## config.mk

```make
export PLATFORM = ihp-sg13g2
export DESIGN_NAME = gamma_pulse_scheduler
export DESIGN_NICKNAME = d
export VERILOG_FILES = /design/src/rtl/tnn_pkg.sv /design/src/rtl/gamma_pulse_scheduler_rr_arbiter.sv /design/src/rtl/gamma_pulse_scheduler.sv
export SDC_FILE = /design/constraint.sdc
export NUM_CORES = 1
export LEC_CHECK = 0
export ABC_AREA = 1
export BUFFER_PORTS_ARGS = -buffer_cell sg13g2_buf_2
export CORE_ASPECT_RATIO = 1.25
export CORE_UTILIZATION = 24
export DETAILED_ROUTE_END_ITERATION = 8
export HOLD_SLACK_MARGIN = 0.05
export PLACE_DENSITY = 0.49
export SYNTH_ARGS = -nofsm -noshare
export SYNTH_HDL_FRONTEND = slang
export SYNTH_SLANG_ARGS = --single-unit
```

## constraint.sdc

```tcl
create_clock -name aclk -period 2.4 [get_ports aclk]
set_input_delay 0 -clock aclk [delete_from_list [all_inputs] [get_ports aclk]]
set_output_delay 0 -clock aclk [all_outputs]
set_load 0.005 [all_outputs]
```

## src/rtl/tnn_pkg.sv

```systemverilog
// Shared types and helpers for the temporal-neural-network pulse-domain blocks.
package tnn_pkg;

  typedef enum logic [1:0] {
    SCH_IDLE  = 2'd0,
    SCH_PULSE = 2'd1,
    SCH_GAP   = 2'd2
  } sched_state_t;

  function automatic int cnt_width(input int depth);
    return (depth > 1) ? $clog2(depth) : 1;
  endfunction

endpackage

```

## src/rtl/gamma_pulse_scheduler_rr_arbiter.sv

```systemverilog
// Combinational round-robin arbiter: the first asserted request at or after ptr wins.
module rr_arbiter
  import tnn_pkg::*;
#(
  parameter int N    = 4,
  parameter int ID_W = cnt_width(N)
) (
  input  logic [N-1:0]    req,
  input  logic [ID_W-1:0] ptr,
  output logic            gnt_valid,
  output logic [ID_W-1:0] gnt_idx
);

  logic [ID_W-1:0] idx_s;
  int              pos_s;

  // Walk offsets from farthest to nearest so the nearest requester is the last writer.
  always_comb begin
    gnt_valid = 1'b0;
    gnt_idx   = '0;
    idx_s     = '0;
    pos_s     = 0;
    for (int i = N - 1; i >= 0; i--) begin
      pos_s     = int'(ptr) + i;
      pos_s     = (pos_s >= N) ? (pos_s - N) : pos_s;
      idx_s     = ID_W'(pos_s);
      gnt_valid = gnt_valid | req[idx_s];
      gnt_idx   = req[idx_s] ? idx_s : gnt_idx;
    end
  end

endmodule

```

## src/rtl/gamma_pulse_scheduler.sv

```systemverilog
// Serialises per-requester race-logic edges onto one shared unary pulse lane,
// one PULSE_WIDTH pulse per winner per gamma cycle, with a one-cycle gap between pulses.
module gamma_pulse_scheduler
  import tnn_pkg::*;
#(
  parameter int N_REQ             = 4,
  parameter int GAMMA_CYCLE_WIDTH = 16,
  parameter int PULSE_WIDTH       = 8
) (
  input  logic                          aclk,
  input  logic                          rst,
  input  logic [N_REQ-1:0]              edge_in,
  output logic                          pulse_out,
  output logic [cnt_width(N_REQ)-1:0]   pulse_id,
  output logic                          gamma_start,
  output logic [N_REQ-1:0]              drop_mask
);

  localparam int ID_W = cnt_width(N_REQ);
  localparam int GW   = cnt_width(GAMMA_CYCLE_WIDTH);
  localparam int PW   = $clog2(PULSE_WIDTH) + 1;

  sched_state_t     state_q, state_d;
  logic [GW-1:0]    gamma_cnt_q, gamma_cnt_d;
  logic [PW-1:0]    pcnt_q, pcnt_d;
  logic [N_REQ-1:0] pending_q, pending_d;
  logic [N_REQ-1:0] served_q, served_d;
  logic [N_REQ-1:0] drop_q, drop_d;
  logic [ID_W-1:0]  rr_ptr_q, rr_ptr_d;
  logic             pulse_q, pulse_d;
  logic [ID_W-1:0]  id_q, id_d;
  logic             gstart_q, gstart_d;

  logic [N_REQ-1:0] req_s;
  logic [N_REQ-1:0] grant_mask_s;
  logic             gnt_valid_s;
  logic [ID_W-1:0]  gnt_idx_s;
  logic             gamma_last_s;
  logic             eligible_s;
  logic             grant_s;
  logic             pulse_done_s;

  assign req_s        = (pending_q | edge_in) & ~served_q;
  assign gamma_last_s = (gamma_cnt_q == GW'(GAMMA_CYCLE_WIDTH - 1));
  // A grant must leave room for the whole pulse before the gamma boundary.
  assign eligible_s   = (gamma_cnt_q <= GW'(GAMMA_CYCLE_WIDTH - 1 - PULSE_WIDTH));
  assign grant_s      = (state_q == SCH_IDLE) && gnt_valid_s && eligible_s;
  assign pulse_done_s = (pcnt_q == PW'(PULSE_WIDTH));
  assign grant_mask_s = grant_s ? ({{(N_REQ-1){1'b0}}, 1'b1} << gnt_idx_s) : '0;

  rr_arbiter #(.N(N_REQ), .ID_W(ID_W)) u_arb (
    .req       (req_s),
    .ptr       (rr_ptr_q),
    .gnt_valid (gnt_valid_s),
    .gnt_idx   (gnt_idx_s)
  );

  always_ff @(posedge aclk) begin
    if (rst) begin
      state_q <= SCH_IDLE;
    end else begin
      state_q <= state_d;
    end
  end

  always_comb begin
    state_d = state_q;
    case (state_q)
      SCH_IDLE:  state_d = grant_s ? SCH_PULSE : SCH_IDLE;
      SCH_PULSE: state_d = pulse_done_s ? SCH_GAP : SCH_PULSE;
      SCH_GAP:   state_d = SCH_IDLE;
      default:   state_d = SCH_IDLE;
    endcase
  end

  always_comb begin
    pulse_d = 1'b0;
    id_d    = '0;
    pcnt_d  = '0;
    case (state_q)
      SCH_IDLE: begin
        if (grant_s) begin
          pulse_d = 1'b1;
          id_d    = gnt_idx_s;
          pcnt_d  = PW'(1);
        end else begin
          pulse_d = 1'b0;
        end
      end
      SCH_PULSE: begin
        if (pulse_done_s) begin
          pulse_d = 1'b0;
        end else begin
          pulse_d = 1'b1;
          id_d    = id_q;
          pcnt_d  = pcnt_q + PW'(1);
        end
      end
      SCH_GAP: pulse_d = 1'b0;
      default: pulse_d = 1'b0;
    endcase
  end

  // Gamma framing: the wrap edge closes the gamma and reports whatever was still unserved.
  always_comb begin
    gamma_cnt_d = gamma_last_s ? '0 : (gamma_cnt_q + GW'(1));
    gstart_d    = (gamma_cnt_d == '0);
    rr_ptr_d    = rr_ptr_q;
    if (gamma_last_s) begin
      pending_d = '0;
      served_d  = '0;
      drop_d    = req_s;
    end else begin
      pending_d = pending_q | edge_in;
      served_d  = served_q | grant_mask_s;
      drop_d    = drop_q;
    end
    if (grant_s) begin
      rr_ptr_d = (gnt_idx_s == ID_W'(N_REQ - 1)) ? '0 : (gnt_idx_s + ID_W'(1));
    end else begin
      rr_ptr_d = rr_ptr_q;
    end
  end

  always_ff @(posedge aclk) begin
    if (rst) begin
      gamma_cnt_q <= '0;
      pcnt_q      <= '0;
      pending_q   <= '0;
      served_q    <= '0;
      drop_q      <= '0;
      rr_ptr_q    <= '0;
      pulse_q     <= 1'b0;
      id_q        <= '0;
      gstart_q    <= 1'b1;
    end else begin
      gamma_cnt_q <= gamma_cnt_d;
      pcnt_q      <= pcnt_d;
      pending_q   <= pending_d;
      served_q    <= served_d;
      drop_q      <= drop_d;
      rr_ptr_q    <= rr_ptr_d;
      pulse_q     <= pulse_d;
      id_q        <= id_d;
      gstart_q    <= gstart_d;
    end
  end

  assign pulse_out   = pulse_q;
  assign pulse_id    = id_q;
  assign gamma_start = gstart_q;
  assign drop_mask   = drop_q;

endmodule

```

# --- Word-level counts from Yosys, hierarchy flattened ---
# Index checks and enable logic that the tools add are counted.
totals:
  output_inout_bits: 8
  regBits: 28
  inputBits: 6
  elab_cells: 78
classes:
  n_eq_ne: 5
  add_sub_neg: 10
  n_mux: 31
  order_cmp: 9
  n_reduce_logical: 5
  bitwise_logic: 7
  shift: 1
ops:
  columns: ["operator", "n"]
  rows:
  - ["2-to-1 mux 2 bit", 12]
  - ["less-than comparator 2 x 3 -> 1 bit (second input constant)", 4]
  - ["2-to-1 mux 4 bit", 3]
  - [">= comparator 3 bit (second input constant)", 3]
  - ["adder 4 x 1 -> 4 bit (second input constant)", 2]
  - ["binary-select mux 1 bit (select 2 bit)", 4]
  - ["equality test 4 bit (second input constant)", 2]
  - ["2-to-1 mux 1 bit", 8]
  - ["bitwise OR 4 bit", 2]
  - ["one-hot mux 2 bit (2 select lines)", 2]
  - ["one-hot mux 4 bit (2 select lines)", 1]
  - ["subtractor 2 x 1 -> 2 bit (second input constant)", 4]
  - ["adder 2 x 2 -> 3 bit (second input constant)", 2]
  - ["AND 4 bit", 1]
  - ["less-or-equal comparator 4 x 3 -> 1 bit (second input constant)", 1]
  - ["logical NOT 4 bit", 1]
  - ["NOT 4 bit", 1]
  - ["<< shifter 1 x 2 -> 4 bit (first input constant)", 1]
  - ["adder 2 x 1 -> 3 bit (second input constant)", 1]
  - [">= comparator 2 x 3 -> 1 bit (second input constant)", 1]
  - ["bitwise OR 1 bit", 3]
  - ["adder 2 x 1 -> 2 bit (second input constant)", 1]
  - ["equality test 2 x 1 -> 1 bit (second input constant)", 1]
  - ["equality test 2 bit (second input constant)", 1]
  - ["5 further kinds", 6]

# --- Depth between registers and ports, before layout ---
# Gate-level depths: netlist of the first run.
logic_depth:
  depth_word: 12
  mapped_depth: 14
  depth_no_buf: 14

# --- Cells and area by module ---
# A second synthesis of the first run with hierarchy kept.
hier_totals:
  cells_unflattened: 164
  area_unflattened_um2: 2525.6
by_module_without_submodules:
  columns: ["mod", "area_per_inst_um2", "seq_area_each_um2", "instances", "cells_each"]
  rows:
  - ["gamma_pulse_scheduler", 2124.7, 1322.7, 1, 126]
  - ["rr_arbiter", 401.0, 0.0, 1, 38]

# --- Least setup slack after synthesis of the first run ---
# OpenSTA, ideal clock, no wires.
synth_path:
  path_kind: "register to register"
  startpoint: "reg rr_ptr_q[0]"
  endpoint: "reg rr_ptr_q[1]"
  arrival_ns: 0.989
  n_path_buf: 0
  setup_slack_ns: 1.292
  stages_incl_launch_ff: 10
  required_ns: 2.282
  period_less_slack_ns: 1.108
  setup_ns: 0.118
  cell_sequence: "dfrbpq_1 inv_2 nand2_2 nand2_2 nand2b_2 o21ai_1 nor2_2 nand2_2 nor2b_2 nor2b_2"
synth_between:
  elab_chain_cells: 11
  word_cells_on_any_way: 35
  cone_classes: "add/sub (8); order compare (4); eq/ne (1); mux (17); bitwise (3); reduce/logical (2)"
synth_rtl:
  columns: ["item", "line_no", "text"]
  rows:
  - ["from (decl)", "gamma_pulse_scheduler.sv:29", "logic [ID_W-1:0] rr_ptr_q, rr_ptr_d;"]
  - ["from (signal assigned)", "gamma_pulse_scheduler.sv:142", "rr_ptr_q <= rr_ptr_d;"]
  - ["adder 2 x 2 -> 3 bit", "gamma_pulse_scheduler_rr_arbiter.sv:24", "pos_s = int'(ptr) + i;"]
  - [">= comparator 3 bit or subtractor 2 x 1 -> 2 bit (tied branches)", "gamma_pulse_scheduler_rr_arbiter.sv:25", "pos_s = (pos_s >= N) ? (pos_s - N) : pos_s;"]
  - ["2-to-1 mux 2 bit", "gamma_pulse_scheduler_rr_arbiter.sv:25", null]
  - ["binary-select mux 1 bit (select 2 bit)", "gamma_pulse_scheduler_rr_arbiter.sv:27, gamma_pulse_scheduler_rr_arbiter.sv:28", null]
  - ["2-to-1 mux 1 bit (implied by the code)", "gamma_pulse_scheduler_rr_arbiter.sv:27, gamma_pulse_scheduler_rr_arbiter.sv:28", null]
  - ["2-to-1 mux 2 bit (4 in series)", "gamma_pulse_scheduler_rr_arbiter.sv:28", "gnt_idx = req[idx_s] ? idx_s : gnt_idx;"]
  - ["adder 2 x 1 -> 2 bit or equality test 2 bit (tied branches)", "gamma_pulse_scheduler.sv:119", "rr_ptr_d = (gnt_idx_s == ID_W'(N_REQ - 1)) ? '0 : (gnt_idx_s + ID_W'(1));"]
  - ["2-to-1 mux 2 bit", "gamma_pulse_scheduler.sv:119", null]
# Parallel ways exist; a longest one is shown, timed or not. The select of a mux whose other input is x is not followed.
# A chain may end at the register's enable or synchronous reset.

# --- Worst setup path after layout of the first run ---
# Same ends and word-level chain as after synthesis.

==> results of run 1 <==
cell type report:
| class | instances | area (sq um) | area share (%) |
|---|---|---|---|
| clock buffer | 5 | 72.6 | 2.54 |
| clock inverter | 1 | 5.44 | 0.190 |
| inverter | 26 | 147 | 5.14 |
| multi-input combinational | 100 | 907 | 31.7 |
| sequential | 27 | 1320 | 46.3 |
| tie | 27 | 196 | 6.86 |
| timing repair buffer | 19 | 207 | 7.24 |
registers in the layout, indices dropped and copies added, names as in the netlist:
signal / flops
drop_mask: 4
gamma_cnt_q: 4
pcnt_q: 4
pending_q: 4
served_q: 4
pulse_id: 2
rr_ptr_q: 2
state_q: 2
gamma_start: 1
layout by cell type (no fill, tap or decap), drive strengths merged, types with 2 or more instances in the layout:
| master | n |
|---|---|
| nand2 | 33 |
| dfrbpq | 27 |
| tiehi | 27 |
| inv | 27 |
| nor2 | 24 |
| buf | 19 |
| o21ai | 9 |
| a21oi | 8 |
| nand3 | 7 |
| nor3 | 5 |
| dlygate4sd3 | 5 |
| nand2b | 5 |
| nor2b | 5 |
| xnor2 | 2 |
kinds of logic (layout without fill, tap and decap cells):
| group | after synthesis | after routing | share of synthesized area, % |
|---|---|---|---|
| buf+inv | 27 | 51 | 6.45 |
| flops | 27 | 27 | 55.3 |
| compound gates | 18 | 18 | 6.90 |
| xor+xnor | 2 | 2 | 1.21 |
| other cells | 1 | 27 | 0.303 |
| simple gates | 80 | 80 | 29.8 |
metal layers:
metal / routed length (um) / GRT usage [%]
Metal2: 1960 / 7.26
Metal3: 1500 / 4.46
Metal4: 18 / 0
Metal5: 0 / 0
Yosys cell counts (all sizes together), types with 2 or more instances:
master / instances
nor2: 24
nand3: 7
nor3: 5
inv: 26
a21oi: 8
nand2b: 5
xnor2: 2
nand2: 33
o21ai: 9
nor2b: 5
dfrbpq: 27
through the flow:
step	hold slack [ns]	cell area [sq um]
final	0.271	2860
after global routing	0.285	2860
after CTS	0.277	2860
after detailed placement	0.189	2700
after global placement	0.187	2700
after floorplan	0.0527	2580
worst max path at each step:
stage | start | endpoint | slack (ns) | cells after the start
after floorplan | rr_ptr_q[0]$_SDFFE_PP0P_ | rr_ptr_q[1]$_SDFFE_PP0P_ | 1.29 | 9
after CTS | rr_ptr_q[0]$_SDFFE_PP0P_ | rr_ptr_q[1]$_SDFFE_PP0P_ | 1.09 | 10
after detailed placement | rr_ptr_q[0]$_SDFFE_PP0P_ | rr_ptr_q[1]$_SDFFE_PP0P_ | 1.11 | 10
after global routing | rr_ptr_q[0]$_SDFFE_PP0P_ | rr_ptr_q[1]$_SDFFE_PP0P_ | 1.01 | 10
after global placement | rr_ptr_q[0]$_SDFFE_PP0P_ | rr_ptr_q[1]$_SDFFE_PP0P_ | 1.16 | 10
final | rr_ptr_q[0]$_SDFFE_PP0P_ | rr_ptr_q[1]$_SDFFE_PP0P_ | 1.10 | 10
where the power goes:
group	switching [mW]	internal, mW	total (mW)
logic	0.221	0.156	0.377
registers	0.0336	0.707	0.741
clock network	0.0931	0.0784	0.172
total	0.348	0.941	1.29
timing repair:
action / in CTS / in global routing
hold buffers: 5 / 0
hold endpoints to repair: 7 / 0
setup buffers: 0 / 0
resized for setup: 0 / 0
==> flow_summary.toml, run 1 <==
[worst_setup_path]
crit_chain = "inv_2, nand2_1, nand2_2, inv_1, nand2b_1, o21ai_1, nor2_2, nand2_2, nor2b_2, nor2b_2"
critical_path_buf_inv_count = 2
reg2reg_to = "rr_ptr_q[1]$_SDFFE_PP0P_"
crit_required_ns = 2.49
end_kind = "flip-flop"
startpoint_type = "flip-flop"
critPathMaxStageDelay_ns = 0.28
timing.rr.start = "rr_ptr_q[0]$_SDFFE_PP0P_"
critPathTopFamily = "simple AND/OR/NAND/NOR gates"
path_max_fanout = 7
r2r_cells = 10
slowest_stage = "dfrbpq_1"
crit_type = "flip-flop to flip-flop"
arrival_ns = 1.39
reg2reg_slack_ns = 1.10

[worst_hold_path]
hold_start = "gamma_cnt_q[0]$_SDFF_PP0_"
min_path_cells = 1
min_path_type = "flip-flop to flip-flop"
holdPathEnd = "gamma_cnt_q[0]$_SDFF_PP0_"

[route]
vias_per_cell = 4.87
drt_wl_total_um = 3480
post_drt_wl_per_cell_um = 17.0
drc_errors = 0
vias = 999
drt-pass1-iter-count = 4
drt_iter0_markers = 24
antenna_left = 0

[sta]
hold_viol = 0
min_period_over_period_pct = 54.4
worst_pin_slew_ns = 0.237
rsz0062_at_grt = "false"
drv_fanout = 0
relSlewSlack_pct = 90.5
period_needed_ns = 1.30
setup_viol = 0
slew_violations = 0
tns_ns = 0
fmax_mhz = 766
fin_ws_ns = 1.10
skew_ns = 0.00300

[synthesis]
synth_top_area_share_pct = 55.3
synthTopCellsByArea = "dfrbpq_1 55%, nand2_1 6.4%, nand2_2 5.5%, inv_1 5.2%, nor2_1 4.9%"
ys_types = 20
synth_cells = 155
ys.flop_type = "dfrbpq_1"
ys_seq_area_share_pct = 55.3
synth_top_area_cell = "dfrbpq_1"
syn-mean-instance-area_sq_um = 15.4
synth_warnings = 1
post_synth_instance_area_sq_um = 2390
synth-seq-cells = 27

[outcome]
status = "complete, no violations"

[floorplan]
fp.dieW_um = 124
initial_utilization_pct = 24.6
die_h_um = 147
design.core.area_sq_um = 9730
die_area_sq_um = 18200
num_io_pins = 14
num_rows = 29
taps = 0

[clocking]
tritoncts = "built"
cts_made_buffers = 5
clk_pin_slew_worst_paths_ns = 0.05
cts_buffer_depth = 2
h-tree-depth = 2
cts-root-buf = "buf_4"
clk_latency_ns = 0.19
clock-sinks = 27

[power]
total_power_mw = 1.29
ir_worst_vdd_v = 0.00403
leakagePower_nw = 435
p_per_area_nw_per_um2 = 451

[placed_design]
dp_hpwl_um = 2800
port_buffers = 13
place_ws_ns = 1.11
gp_congestion = 0.454
post-place-cells = 194

[flow_run]
max_cap_violations = 0

[cells_and_area]
final_layout_size_suffix_gt1_share_pct = 22.4
diodes = 0
final_util_pct = 29.4
fillers = 684
syn2layout_area_growth_pct = 19.5
finalNetCount = 212
instances_no_fill = 205

[global_route]
grtUsageTotal_pct = 2.84
antenna_found_initial = 0
grt_max_degree = 9
grt_overflow = 0
grt_pass1_wl_um = 5700
first_global_vias = 1013
(Power assumes the default switching activity.)
==> run 2, diff against run 1 <==
Clock period 2.4 ns to 1.3 ns, I/O delays scaled along.
==> run 2 against run 1 <==
Clock power is 84% higher. Cell area up 0.95%. Final cell count is 0.49% higher. Utilization rose by 0.28 points. Hold slack is essentially flat. Routed wire length rose by 1.1%. Flip-flop and latch count stayed put. Register-to-register slack worse by 1.0 ns. Sequential share of layout area is 0.37 points lower. Largest power group unchanged.
==> flow_summary.toml, run 2 (synthesis gave the netlist of run 1 again) <==
[placed_design]
dp_hpwl_um = 2790
post-place-cells = 194
place_ws_ns = 0.0275
port_buffers = 13
gp_congestion = 0.453

[clocking]
cts_made_buffers = 5
cts-root-buf = "buf_4"
cts_buffer_depth = 2
clk_pin_slew_worst_paths_ns = 0.05
clock-sinks = 27
tritoncts = "built"
h-tree-depth = 2
clk_latency_ns = 0.19

[worst_setup_path]
timing.rr.start = "served_q[3]$_SDFF_PP0_"
crit_end = "rr_ptr_q[1]$_SDFFE_PP0P_"
startpoint_type = "input pin"
path_depth = 15
crit_type = "input pin to flip-flop"
slowest_stage = "dlygate4sd3_1"
crit_start = "edge_in[1]"
path_common_cell = "nand2_2"
arrival_ns = 1.30
path_max_fanout = 4
critPathMaxStageDelay_ns = 0.35
r2r_cells = 13
crit_chain = "dlygate4sd3_1, buf_2, nor2_2, nor2_2, nand2_1, nand2_2, nand2_1, nand2_1, nand2_2, nand3_1, nand2_2, nor2_2, nand2_2, nor2b_2, nor2b_2"
crit_required_ns = 1.38
critPathTopFamily = "simple AND/OR/NAND/NOR gates"
end_kind = "flip-flop"
reg2reg_slack_ns = 0.10
reg2reg_to = "rr_ptr_q[1]$_SDFFE_PP0P_"
critical_path_buf_inv_count = 2

[floorplan]
num_rows = 29
design.core.area_sq_um = 9730
num_io_pins = 14
initial_utilization_pct = 24.6
die_area_sq_um = 18200
taps = 0
fp.dieW_um = 124
die_h_um = 147

[route]
drt_iter0_markers = 34
wl_metal4_um = 87
highest-signal-layer = "Metal4"
vias_per_cell = 4.89
vias = 1008
drt_wl_total_um = 3520
drc_errors = 0
antenna_left = 0
wl_metal2_um = 1910
drt-pass1-iter-count = 4
wl_metal3_um = 1530
post_drt_wl_per_cell_um = 17.1

[cells_and_area]
diodes = 0
syn2layout_area_growth_pct = 20.6
final_layout_size_suffix_gt1_share_pct = 23.8
layout.cells.most_common = "tiehi"
finalNetCount = 213
instances_no_fill = 206
layout_common_cells = "27 x tiehi, 26 x dfrbpq_1, 24 x inv_1"
final_util_pct = 29.6

[sta]
skew_ns = 0.00315
setup_viol = 0
drv_fanout = 0
slew_violations = 0
hold_viol = 0
min_period_over_period_pct = 93.8
hold_ws_ns = 0.271
fin_ws_ns = 0.0811
fmax_mhz = 820
relSlewSlack_pct = 94.4
period_needed_ns = 1.22
worst_pin_slew_ns = 0.141
tns_ns = 0
rsz0062_at_grt = "false"

[global_route]
grtUsageTotal_pct = 2.83
first_global_vias = 1009
grt_max_degree = 9
antenna_found_initial = 0
grt_overflow = 0
grt_pass1_wl_um = 5670

[flow_run]
max_cap_violations = 0

[outcome]
status = "complete, no violations"

[power]
leakagePower_nw = 433
ir_worst_vdd_v = 0.00729
p_per_area_nw_per_um2 = 832

[worst_hold_path]
min_path_type = "flip-flop to flip-flop"
==> run 2: cell types whose count changed in the layout (fill, tap and decap cells not counted) <==
cell      delta
buf_1        -1
buf_8        +1
dfrbpq_1     -1
buf_2        +1
dfrbpq_2     +1
==> run 2: layout make-up <==
cell class | count | area [sq um]
clock inverters | 1 | 5.44
clock buffers | 5 | 72.6
multi-input cells | 100 | 907
flip-flops and latches | 27 | 1320
tie cells | 27 | 196
inverters | 26 | 147
repair buffers | 20 | 232
fillers | 690 | 6850
==> run 2: worst min-delay path by stage <==
| stage | start | slack [ns] | cells past startpoint | endpoint |
|---|---|---|---|---|
| 2_1_floorplan | rst | 0.05 | 1 | pulse_id[0]$_SDFFE_PP0P_ |
| 3_3_place_gp | rst | 0.19 | 2 | gamma_cnt_q[0]$_SDFF_PP0_ |
| 3_5_place_dp | rst | 0.19 | 2 | gamma_cnt_q[0]$_SDFF_PP0_ |
| 4_1_cts | gamma_cnt_q[0]$_SDFF_PP0_ | 0.27 | 1 | gamma_cnt_q[0]$_SDFF_PP0_ |
| 5_1_grt | gamma_cnt_q[0]$_SDFF_PP0_ | 0.29 | 1 | gamma_cnt_q[0]$_SDFF_PP0_ |
| 6_report | gamma_cnt_q[0]$_SDFF_PP0_ | 0.27 | 1 | gamma_cnt_q[0]$_SDFF_PP0_ |
==> run 2: metal layers <==
metal,global-route usage [%],vias to the layer above
Metal4,0,0
Metal5,0,-
Metal3,4.48,19
Metal1,-,577
Metal2,7.18,412
==> run 2: power by group <==
group | internal (mW) | switching, mW | total, mW
Sequential | 1.31 | 0.0637 | 1.37
Combinational | 0.297 | 0.415 | 0.712
Clock | 0.145 | 0.172 | 0.317
Total | 1.75 | 0.651 | 2.40
==> run 2: metrics by stage <==
stage / total power, mW / instance area [sq um]
6_report: 2.40 / 2880
5_1_grt: 2.56 / 2880
4_1_cts: 2.42 / 2870
3_5_place_dp: 2.09 / 2710
3_3_place_gp: 2.09 / 2710
2_1_floorplan: 1.92 / 2580
==> run 2: repair_timing <==
action                     in CTS  in global routing
hold endpoints to repair        7                  0
setup endpoints to repair       0                  8
setup buffers                   0                  1
hold buffers                    5                  0
gates resized for setup         0                  1
